File: src/rtl/irq_pending_encoder.sv
// Sticky pending/overflow capture for four request lines, with a masked
// priority pick (bit 3 highest) held on a valid/ack handshake until accepted.
module irq_pending_encoder #(
  parameter bit EDGE_MODE = 1'b1
) (
  input  logic       clk,
  input  logic       rst,
  input  logic [3:0] irq_in,
  input  logic [3:0] mask,
  input  logic       irq_ack,
  input  logic [3:0] ovf_clr,
  output logic       irq_valid,
  output logic [1:0] irq_id,
  output logic [3:0] pending,
  output logic [3:0] overflow
);

  typedef enum logic {
    IDLE,
    PRESENT
  } state_t;

  state_t     state, state_nxt;
  logic [3:0] irq_d;
  logic [3:0] ev;
  logic [3:0] clr;
  logic [3:0] eligible;
  logic [3:0] pending_nxt;
  logic [3:0] overflow_nxt;
  logic       irq_valid_nxt;
  logic [1:0] irq_id_nxt;

  function automatic logic [1:0] highest(input logic [3:0] v);
    logic [1:0] idx;
    idx = 2'd0;
    if (v[3])      idx = 2'd3;
    else if (v[2]) idx = 2'd2;
    else if (v[1]) idx = 2'd1;
    return idx;
  endfunction

  // A new event on a line is set-dominant over the ack clearing that same line.
  always_comb begin
    ev = EDGE_MODE ? (irq_in & ~irq_d) : irq_in;
    clr = 4'b0000;
    if (irq_valid && irq_ack) clr[irq_id] = 1'b1;
    pending_nxt  = ev | (pending & ~clr);
    overflow_nxt = overflow & ~ovf_clr;
    if (EDGE_MODE) overflow_nxt = overflow_nxt | (ev & pending & ~clr);
    eligible = pending & ~mask;
  end

  always_comb begin
    state_nxt     = state;
    irq_valid_nxt = irq_valid;
    irq_id_nxt    = irq_id;
    unique case (state)
      IDLE: begin
        irq_valid_nxt = 1'b0;
        if (eligible != 4'b0000) begin
          irq_id_nxt    = highest(eligible);
          irq_valid_nxt = 1'b1;
          state_nxt     = PRESENT;
        end
      end
      PRESENT: begin
        // The presented index stays frozen regardless of new events or mask edits.
        irq_valid_nxt = 1'b1;
        if (irq_ack) begin
          irq_valid_nxt = 1'b0;
          state_nxt     = IDLE;
        end
      end
      default: begin
        irq_valid_nxt = 1'b0;
        state_nxt     = IDLE;
      end
    endcase
  end

  always_ff @(posedge clk) begin
    if (rst) begin
      state     <= IDLE;
      irq_valid <= 1'b0;
      irq_id    <= 2'd0;
      pending   <= 4'b0000;
      overflow  <= 4'b0000;
      irq_d     <= 4'b0000;
    end else begin
      state     <= state_nxt;
      irq_valid <= irq_valid_nxt;
      irq_id    <= irq_id_nxt;
      pending   <= pending_nxt;
      overflow  <= overflow_nxt;
      irq_d     <= irq_in;
    end
  end

endmodule
File: config.mk
export PLATFORM = asap7
export DESIGN_NAME = irq_pending_encoder
export DESIGN_NICKNAME = d
export VERILOG_FILES = /design/src/rtl/irq_pending_encoder.sv
export SDC_FILE = /design/constraint.sdc
export NUM_CORES = 1
export LEC_CHECK = 0
export BUFFER_PORTS_ARGS = -buffer_cell BUFx2_ASAP7_75t_R
export CELL_PAD_IN_SITES_DETAIL_PLACEMENT = 0
export CELL_PAD_IN_SITES_GLOBAL_PLACEMENT = 1
export CORE_UTILIZATION = 37
export CORNER = BC
export CTS_BUF_LIST = BUFx8_ASAP7_75t_R BUFx16f_ASAP7_75t_R
export DETAILED_ROUTE_END_ITERATION = 8
export PLACE_DENSITY = 0.87
export SETUP_SLACK_MARGIN = 10.0
export SLEW_MARGIN = 20
export SYNTH_ARGS = -nofsm -noshare
export SYNTH_HDL_FRONTEND = slang
export SYNTH_SLANG_ARGS = --single-unit
File: constraint.sdc
# times in ps, capacitances in fF
create_clock -name clk -period 145 [get_ports clk]
set_input_delay 21.75 -clock clk [delete_from_list [all_inputs] [get_ports clk]]
set_output_delay 21.75 -clock clk [all_outputs]
set_load 1 [all_outputs]
==> results of run 1 <==
==> cell usage after synthesis, drive strengths merged, types with 3 or more instances <==
cell type  instances
NAND2              7
AOI21              5
OR2                4
INV               14
DFFHQN            15
OR3                4
AO21               4
AND2               4
OAI21              3
==> routing by layer <==
| metal | track usage, % | routed length (um) | share of wire [%] |
|---|---|---|---|
| M4 | 1.59 | 16 | 9.4 |
| M2 | 9.80 | 68 | 40 |
| M5 | 3.75 | 13 | 7.6 |
| M6 | 0 | 0 | 0 |
| M7 | 0 | 0 | 0 |
| M3 | 8.10 | 73 | 43 |
==> flip-flops by register name, summed over array words and instances, names as in the netlist <==
| register | cells |
|---|---|
| irq_d | 4 |
| overflow | 4 |
| pending | 4 |
| irq_id | 2 |
| state | 1 |
==> worst max-delay path, stage by stage, from the launching register on <==
cell	delay (ps)
DFFHQNx1	43
INVx1	16
BUFx2	17
==> worst min-delay path by stage <==
stage                     endpoint  depth (start not counted)
final                     irq_d[0]                          2
after global routing      irq_d[0]                          2
after CTS                 irq_d[1]                          2
after detailed placement  irq_d[3]                          2
after global placement    irq_d[0]                          2
after floorplan           irq_d[0]                          1
==> placed cells by master (no fill, tap or decap), drive strengths merged <==
master and instances:
AOI21 5, NOR2 2, BUF 30, OR3 4, OA211 2, OA21 1
OR2 4, DFFHQN 15, AND2 4, AND3 2, INV 15, OA22 1
OAI22 2, OAI21 3, NAND2 7, OR4 1, AO33 1, AO21 4
==> through the flow <==
step	power, W	instance area [um^2]	utilization (%)
final	0.000404	13.0	53.7
after global routing	0.000416	13.0	53.7
after CTS	0.000402	12.8	53.0
after detailed placement	0.000253	12.2	50.5
after global placement	0.000253	12.2	50.5
after floorplan	0.000228	9.40	-
==> power groups by stage <==
stage / clock network [W] / registers [W] / logic [W]
CTS: 0.000153 / 0.000182 / 0.0000680
global route: 0.000159 / 0.000179 / 0.0000775
floorplan: 0 / 0.000184 / 0.0000443
global placement: 0 / 0.000185 / 0.0000674
detailed placement: 0 / 0.000185 / 0.0000677
finish: 0.000151 / 0.000179 / 0.0000735
==> logic make-up (layout without fill, tap and decap cells) <==
logic type             count (synthesis)  in the layout  synth area share (%)
DFF                                   15             15                  46.5
AOI/OAI and AO/OA                     19             19                  23.4
and+or+nand+nor                       24             24                  22.5
buffers and inverters                 15             45                  7.60
==> layout make-up <==
cell class | count | area, um^2
fillers | 158 | 11.2
repair buffers | 27 | 2.00
multi-input cells | 43 | 4.32
clock inverters | 1 | 0.0583
inverters | 14 | 0.642
clock buffers | 3 | 0.525
well taps | 36 | 1.05
flip-flops and latches | 15 | 4.39
==> timing repair <==
action / 4_1_cts / 5_1_grt
setup endpoints to repair: 1 / 2
hold endpoints to repair: 0 / 0
hold buffers: 0 / 0
setup buffers: 0 / 2
resized for setup: 1 / 0
==> run metrics, run 1 <==
routability cong.=0.477; routed vias=717; Setup TNS Final=0 ps; Area contributors post-synth=DFFHQNx1 47%, NAND2x1 6.5%, AOI21x1 6.2%; Int Pwr=0.000304 W; Min Hold Slack=2.85 ps; post-route insts no fill=approximately 140; NetSw=0.0000994 W; GRT Total Usage=4.66%; Final Max Tran Viols=0; synth unique cells=19; final-report setup violation count=0; drt drc=0; Synth Net Count=88; status=complete, no violations; largest net degree at the start of global routing=14; setup ws final=13.7 ps; # diodes=0; Clk pwr share=37.4%; drt first pass iters=2; Yosys warning total=1; LEAKAGE=7.43 nW; MaxCap Viol Count=0; CP arrival=110 ps; DR iter-0 viols=29; Slew @ Worst Pin=44.1 ps; Die H=7.04 um; Sw Ratio=about a quarter; Antenna Nets Post-Route=0; row count=18; #FFs+latches synth=15; Clock Latency Late Sink=33 ps; launch point of the worst reg-to-reg path=state; post-synthesis sequential area ratio=46.5%; top cell type's share of synthesized area=46.5%; FF-to-FF path depth=3; wire per inst=1.22 um; R2R Setup Slk=21 ps; Clock Sinks=15; dpl ws=17.0 ps; Comb pwr share=18.2%; CTS Buf Count=3; RSZ-0062 raised after global routing=no; Crit. End Element=output port; Detailed Place HPWL=approximately 140 um; placed insts=133; Die W=7.04 um; Critical Path Start=pending[3]; Worst setup SP type=register; area leader, netlist=DFFHQNx1; core area=around 24 um^2; # nets final=119; CTS H-tree lvls=1; final hold violations=0; CTS Root Cell=BUFx8; Gate Count Post-Synth=73; clock slew at reported path FFs=10 ps; RR Endpoint=overflow[3]; f_max=7.61 GHz; share of flip-flops with an asynchronous set or reset=0%; CTS tree=done; Hold Crit Class=input pin to register; Pwr Density=31100 nW/um^2; GRT Residual Overflow=0; Die Footprint=49.6 um^2; WP data required=roughly 120 ps; hold_sp=irq_in[0]; crit path kind=register to output port; final worst-path cycle share=90.6%; Vias/cell=5.16; predominant post-synthesis flop cell=DFFHQNx1; initial core utilization=38.9%; Slew headroom=a little under nine tenths; cell area after synthesis=9.40 um^2; IO Port Bufs=25; first-pass GRT wire length=290 um; sequential share of power=44.4%; io pins=26; Max Buffers Root-to-Sink=2; Worst setup endpoint=pending[3]; Final min period=131 ps; Layout area overhead=38.0%; vias in the first global route=724; share of cells above drive strength 1=between 40 and 50%; Routed WL=between 150 and 200 um; worst IR drop on VDD=10200 uV; Avg Cell Area, Syn=approximately 0.13 um^2; Layout Skew=0.806 ps; worst-path fanout max=3
Note: power is estimated with default switching activity, not from simulation.
==> run 2: changes to the inputs <==
--- a/config.mk
+++ b/config.mk
@@ -13,6 +13,7 @@
 export CTS_BUF_LIST = BUFx8_ASAP7_75t_R BUFx16f_ASAP7_75t_R
 export DETAILED_ROUTE_END_ITERATION = 8
 export PLACE_DENSITY = 0.87
+export RECOVER_POWER = 100
 export SETUP_SLACK_MARGIN = 10.0
 export SLEW_MARGIN = 20
 export SYNTH_ARGS = -nofsm -noshare
==> run 2 against run 1 <==
Compared with the run above:
- clock power hardly changed
- cell area fell by 0.34%
- non-clock buffer count unchanged
- die area unchanged
- final cell count unchanged
- via count stayed put
- setup slack is the same
- critical path type unchanged
- critical endpoint unchanged
==> run metrics, run 2 (synthesis gave the netlist of run 1 again) <==
Regs by FF count=irq_d (4), overflow (4), pending (4) (unchanged); # nets final=119 (unchanged); final core utilization=53.6% (was 53.7%); Crit. End Element=output port (unchanged); LEAKAGE=7.37 nW (was 7.43 nW); Hold Crit Class=input pin to register (unchanged); GRT Residual Overflow=0 (unchanged); clock slew at reported path FFs=10 ps (about the same); Slew headroom=86.2% (unchanged); MaxCap Viol Count=0 (unchanged); RSZ-0062 raised after global routing=no (unchanged); row count=18 (unchanged); launch point of the worst reg-to-reg path=pending[2] (was state); Comb pwr share=18.1% (was 18.2%); Routed WL=170 um (unchanged); wire per inst=1.22 um (unchanged); routed vias=717 (unchanged); Detailed Place HPWL=138 um (unchanged); M3 WL=73 um (unchanged); Final min period=131 ps (unchanged); Max Buffers Root-to-Sink=2 (unchanged); f_max=7.61 GHz (unchanged); CTS H-tree lvls=1 (unchanged); final-report setup violation count=0 (unchanged); worst-path fanout max=3 (unchanged); CTS tree=done (unchanged); # diodes=0 (unchanged); initial core utilization=38.9% (unchanged); Clk pwr share=37.6% (was 37.4%); DR iter-0 viols=29 (unchanged); CP arrival=110 ps (about the same); Die H=7.04 um (unchanged); Worst setup SP type=register (unchanged); status=complete, no violations (unchanged); final worst-path cycle share=90.6% (unchanged); Sw Ratio=24.5% (was 24.6%); wire length on M4=16 um (unchanged); GRT Total Usage=4.66% (unchanged); crit path kind=register to output port (unchanged); NetSw=0.0000988 W (was 0.0000994 W); Layout Skew=0.806 ps (unchanged); Clock Latency Late Sink=33 ps (about the same); FF-to-FF path depth=4 (was 3); WP data required=123 ps (about the same); drt first pass iters=2 (unchanged); io pins=26 (unchanged); M2 wire length=68 um (unchanged); Setup TNS Final=0 ps (unchanged); Clock Sinks=15 (unchanged); CTS Root Cell=BUFx8 (unchanged); share of cells above drive strength 1=43.7% (was 44.7%); most frequent cells in the layout=26 x BUFx2, 14 x INVx1, 14 x DFFHQNx1 (was 25 x BUFx2, 14 x DFFHQNx1, 13 x INVx1); largest net degree at the start of global routing=14 (unchanged); Slew @ Worst Pin=44.1 ps (unchanged); core area=24.1 um^2 (unchanged); drt drc=0 (unchanged); Layout area overhead=37.5% (was 38.0%); first-pass GRT wire length=290 um (unchanged); Final Max Tran Viols=0 (unchanged); setup ws final=13.7 ps (unchanged); final hold violations=0 (unchanged); CTS Buf Count=3 (unchanged); routability cong.=0.477 (unchanged); Die W=7.04 um (unchanged); hold-fix buffers at CTS=0 (unchanged); IO Port Bufs=25 (unchanged); hold depth=2 (unchanged); sequential share of power=44.4% (about the same); Die Footprint=49.6 um^2 (unchanged); Vias/cell=5.16 (unchanged); Pwr Density=31100 nW/um^2 (about the same); RR Endpoint=irq_id[0] (was overflow[3]); most common cell after layout, fill and taps aside=BUFx2 (unchanged); dpl ws=17.0 ps (unchanged); Int Pwr=0.000304 W (about the same); R2R Setup Slk=21 ps (about the same); Worst Hold End=irq_d[0] (unchanged); vias in the first global route=724 (unchanged); Antenna Nets Post-Route=0 (unchanged); # fillers=160 (was 158); worst IR drop on VDD=10200 uV (about the same); hold_sp=irq_in[0] (unchanged)
## run 2: changes by cell type in the layout (fill, tap and decap cells not counted)
| cell | previous run | this run |
|---|---|---|
| BUFx2 | 25 | 26 |
| BUFx3 | 2 | 1 |
| INVx1 | 13 | 14 |
| INVx3 | 1 | 0 |
## run 2: what timing repair did
| action | CTS | global route |
|---|---|---|
| setup endpoints to repair | 1 | 2 |
| setup buffers | 0 | 2 |
| gates resized for setup | 1 | 0 |
## run 2: power groups by stage
stage	sequential (W)	clock, W	combinational (W)
finish	0.000179	0.000151	0.0000728
CTS	0.000182	0.000153	0.0000680
floorplan	0.000184	0	0.0000443
detailed placement	0.000185	0	0.0000677
global route	0.000179	0.000159	0.0000768
global placement	0.000185	0	0.0000674
## run 2: how the worst max path moves through the flow
stage	startpoint	to	slack, ps
finish	pending[3]	pending[3]	14
global route	pending[3]	pending[3]	11
CTS	state	irq_valid	12
detailed placement	pending[2]	irq_id[0]	17
global placement	pending[2]	irq_id[0]	20
floorplan	pending[2]	irq_id[0]	21
## run 2: routing by layer
metal | vias to the layer above | global-route usage, % | share of wire (%)
M2 | 361 | 9.80 | 40
M4 | 18 | 1.59 | 9.4
M3 | 40 | 8.10 | 43
M7 | - | 0 | 0
M6 | 0 | 0 | 0
M5 | 0 | 3.75 | 7.6
M1 | 298 | - | -
## run 2: layout make-up
cell class              instances  area [um^2]  share of cell area (%)
clock buffers                   3        0.525                    4.06
clock inverters                 1       0.0583                   0.451
inverters                      14        0.612                    4.74
multi-input cells              43         4.32                    33.4
flip-flops and latches         15         4.39                    33.9
well taps                      36         1.05                    8.12
repair buffers                 27         1.98                    15.3
## run 2: metrics by stage
stage                     hold WS, ps  instance area (um^2)  std cells  power (W)
after detailed placement         38.2                  12.2        133   0.000253
final                            2.85                  12.9        139   0.000403
after global routing             2.03                  12.9        139   0.000415
after CTS                        2.81                  12.8        137   0.000402
after global placement           38.2                  12.2        133   0.000253
after floorplan                  24.7                  9.40         73   0.000228
## run 2: worst max-delay path, cell delays in order, from the launching register on
cell,delay (ps)
DFFHQNx1,43
INVx1,16
BUFx2,17
==> run 3: changes to the inputs <==
--- a/config.mk
+++ b/config.mk
@@ -8,6 +8,7 @@
 export BUFFER_PORTS_ARGS = -buffer_cell BUFx2_ASAP7_75t_R
 export CELL_PAD_IN_SITES_DETAIL_PLACEMENT = 0
 export CELL_PAD_IN_SITES_GLOBAL_PLACEMENT = 1
+export CORE_MARGIN = 1.5
 export CORE_UTILIZATION = 37
 export CORNER = BC
 export CTS_BUF_LIST = BUFx8_ASAP7_75t_R BUFx16f_ASAP7_75t_R
@@ -19,3 +20,4 @@
 export SYNTH_ARGS = -nofsm -noshare
 export SYNTH_HDL_FRONTEND = slang
 export SYNTH_SLANG_ARGS = --single-unit
+export TNS_END_PERCENT = 1
==> run 3 against run 2 <==
Compared with the run above:
- combinational power down 0.8%
- global-route usage down 0.86 points
- core utilization down 0.22 points
- largest cell class unchanged
- critical path type unchanged
- clock-buffer cell count unchanged
- critical path depth unchanged
- total power up 0.40%
==> run metrics, run 3 (synthesis gave the netlist of run 1 again) <==
routability cong.=0.487 (was 0.477); Vias/cell=4.91 (was 5.16); RSZ-0062 raised after global routing=yes (was no); WP data required=123 ps (about the same); Clock Sinks=15 (unchanged); Antenna Nets Post-Route=0 (unchanged); Clock Latency Late Sink=33 ps (about the same); R2R Setup Slk=22 ps (was 21 ps); final-report setup violation count=0 (unchanged); final hold violations=0 (unchanged); Detailed Place HPWL=157 um (was 138 um); area of the multi-input gates=4.32 um^2 (unchanged); first-pass GRT wire length=317 um (was 290 um); core area=24.4 um^2 (was 24.1 um^2); drt first pass iters=2 (unchanged); # nets final=120 (was 119); Die W=8.04 um (was 7.04 um); crit path buf inv count=2 (unchanged); largest net degree at the start of global routing=10 (was 14); routed vias=688 (was 717); most frequent cells in the layout=26 x BUFx2, 14 x INVx1, 14 x DFFHQNx1 (unchanged); LEAKAGE=7.42 nW (was 7.37 nW); Slew @ Worst Pin=35.8 ps (was 44.1 ps); io pins=26 (unchanged); DR iter-0 viols=9 (was 29); Layout area overhead=38.5% (was 37.5%); IO Port Bufs=25 (unchanged); Die Footprint=64.7 um^2 (was 49.6 um^2); CTS H-tree lvls=1 (unchanged); GRT Residual Overflow=0 (unchanged); initial core utilization=38.5% (was 38.9%); CP arrival=111 ps (was 110 ps); slowest stage delay, CP=44 ps (was 43 ps); vias in the first global route=733 (was 724); row count=18 (unchanged); Crit. End Element=output port (unchanged); worst-path fanout max=3 (unchanged); final worst-path cycle share=91.4% (was 90.6%); most common cell after layout, fill and taps aside=BUFx2 (unchanged); slowest stage cell, crit path=DFFHQNx1 (unchanged); Setup TNS Final=0 ps (unchanged); Pwr Density=31000 nW/um^2 (was 31100 nW/um^2); # fillers=147 (was 160); Int Pwr=0.000304 W (about the same); sequential share of power=44.5% (was 44.4%); Design Area, Final=13.0 um^2 (was 12.9 um^2); worst IR drop on VDD=8690 uV (was 10200 uV); wire per inst=1.30 um (was 1.22 um); NetSw=0.000100 W (was 0.0000988 W); Comb pwr share=17.9% (was 18.1%); Final Max Tran Viols=0 (unchanged); CTS Root Cell=BUFx8 (unchanged); # diodes=0 (unchanged); clock slew at reported path FFs=11 ps (was 10 ps); Slew headroom=88.8% (was 86.2%); GRT Total Usage=3.81% (was 4.66%); share of cells above drive strength 1=44.2% (was 43.7%); Die H=8.04 um (was 7.04 um); drt drc=0 (unchanged); MaxCap Viol Count=0 (unchanged); CTS Buf Count=3 (unchanged); Max Buffers Root-to-Sink=2 (unchanged); CTS tree=done (unchanged); Layout Skew=1.44 ps (was 0.806 ps); Final min period=133 ps (was 131 ps); Worst setup SP type=register (unchanged); Routed WL=182 um (was 170 um); worst path cell trace=INVx1 > BUFx2 (unchanged); Top delay family on crit path=flip-flops (unchanged); Hold Crit Class=input pin to register (unchanged); f_max=7.54 GHz (was 7.61 GHz); Sw Ratio=24.7% (was 24.5%); Reg area=4.39 um^2 (unchanged); status=complete, no violations (unchanged); DP Area=12.3 um^2 (was 12.2 um^2); Regs by FF count=irq_d (4), overflow (4), pending (4) (unchanged); Min Hold Slack=2.50 ps (was 2.85 ps); crit path kind=register to output port (unchanged); Clk pwr share=37.7% (was 37.6%)
==> run 3: cell types whose count changed in the layout (fill, tap and decap cells not counted) <==
cell   delta
BUFx3     +1
==> run 3: path summary, 6_finish.rpt <==
path                                   end  cells after the start        from
worst max-delay path            pending[3]                      2  pending[3]
worst min-delay path              irq_d[0]                      2   irq_in[0]
worst max register to register   irq_id[0]                      4  pending[2]
worst min register to register  pending[1]                      2    irq_d[1]
==> run 3: layout make-up <==
cell class / count / share of cell area, %
clock inverters: 1 / 0.448
well taps: 36 / 8.06
repair buffers: 28 / 15.9
flip-flops and latches: 15 / 33.7
inverters: 14 / 4.70
multi-input cells: 43 / 33.1
clock buffers: 3 / 4.03
==> run 3: layer usage <==
metal / vias to the layer above / routed length, um / track usage, %
M7: - / 0 / 0
M3: 38 / 78 / 6.60
M4: 14 / 23 / 2.85
M6: 0 / 0 / 0
M5: 0 / 11 / 2.33
M2: 336 / 69 / 7.19
M1: 300 / - / -
==> run 3: stage by stage <==
stage               setup WS (ps)  power [W]  utilization [%]  std cells
finish                       12.4   0.000404             53.3        140
global route                 9.32   0.000416             53.3        140
CTS                          10.8   0.000405             52.8        138
detailed placement           16.1   0.000254             50.4        134
global placement             19.1   0.000253             50.4        134
floorplan                    21.3   0.000228                -         73
==> run 3: power by group through the flow <==
stage          sequential (W)  clock (W)  combinational (W)
6_report             0.000180   0.000152          0.0000722
5_1_grt              0.000181   0.000159          0.0000762
4_1_cts              0.000182   0.000154          0.0000691
3_5_place_dp         0.000185          0          0.0000689
3_3_place_gp         0.000185          0          0.0000682
2_1_floorplan        0.000184          0          0.0000443
==> run 3: repair_timing <==
item	CTS	global route
pin swaps	0	0
hold buffers	0	0
setup buffers	0	2
setup endpoints to repair	1	2
resized for setup	1	0
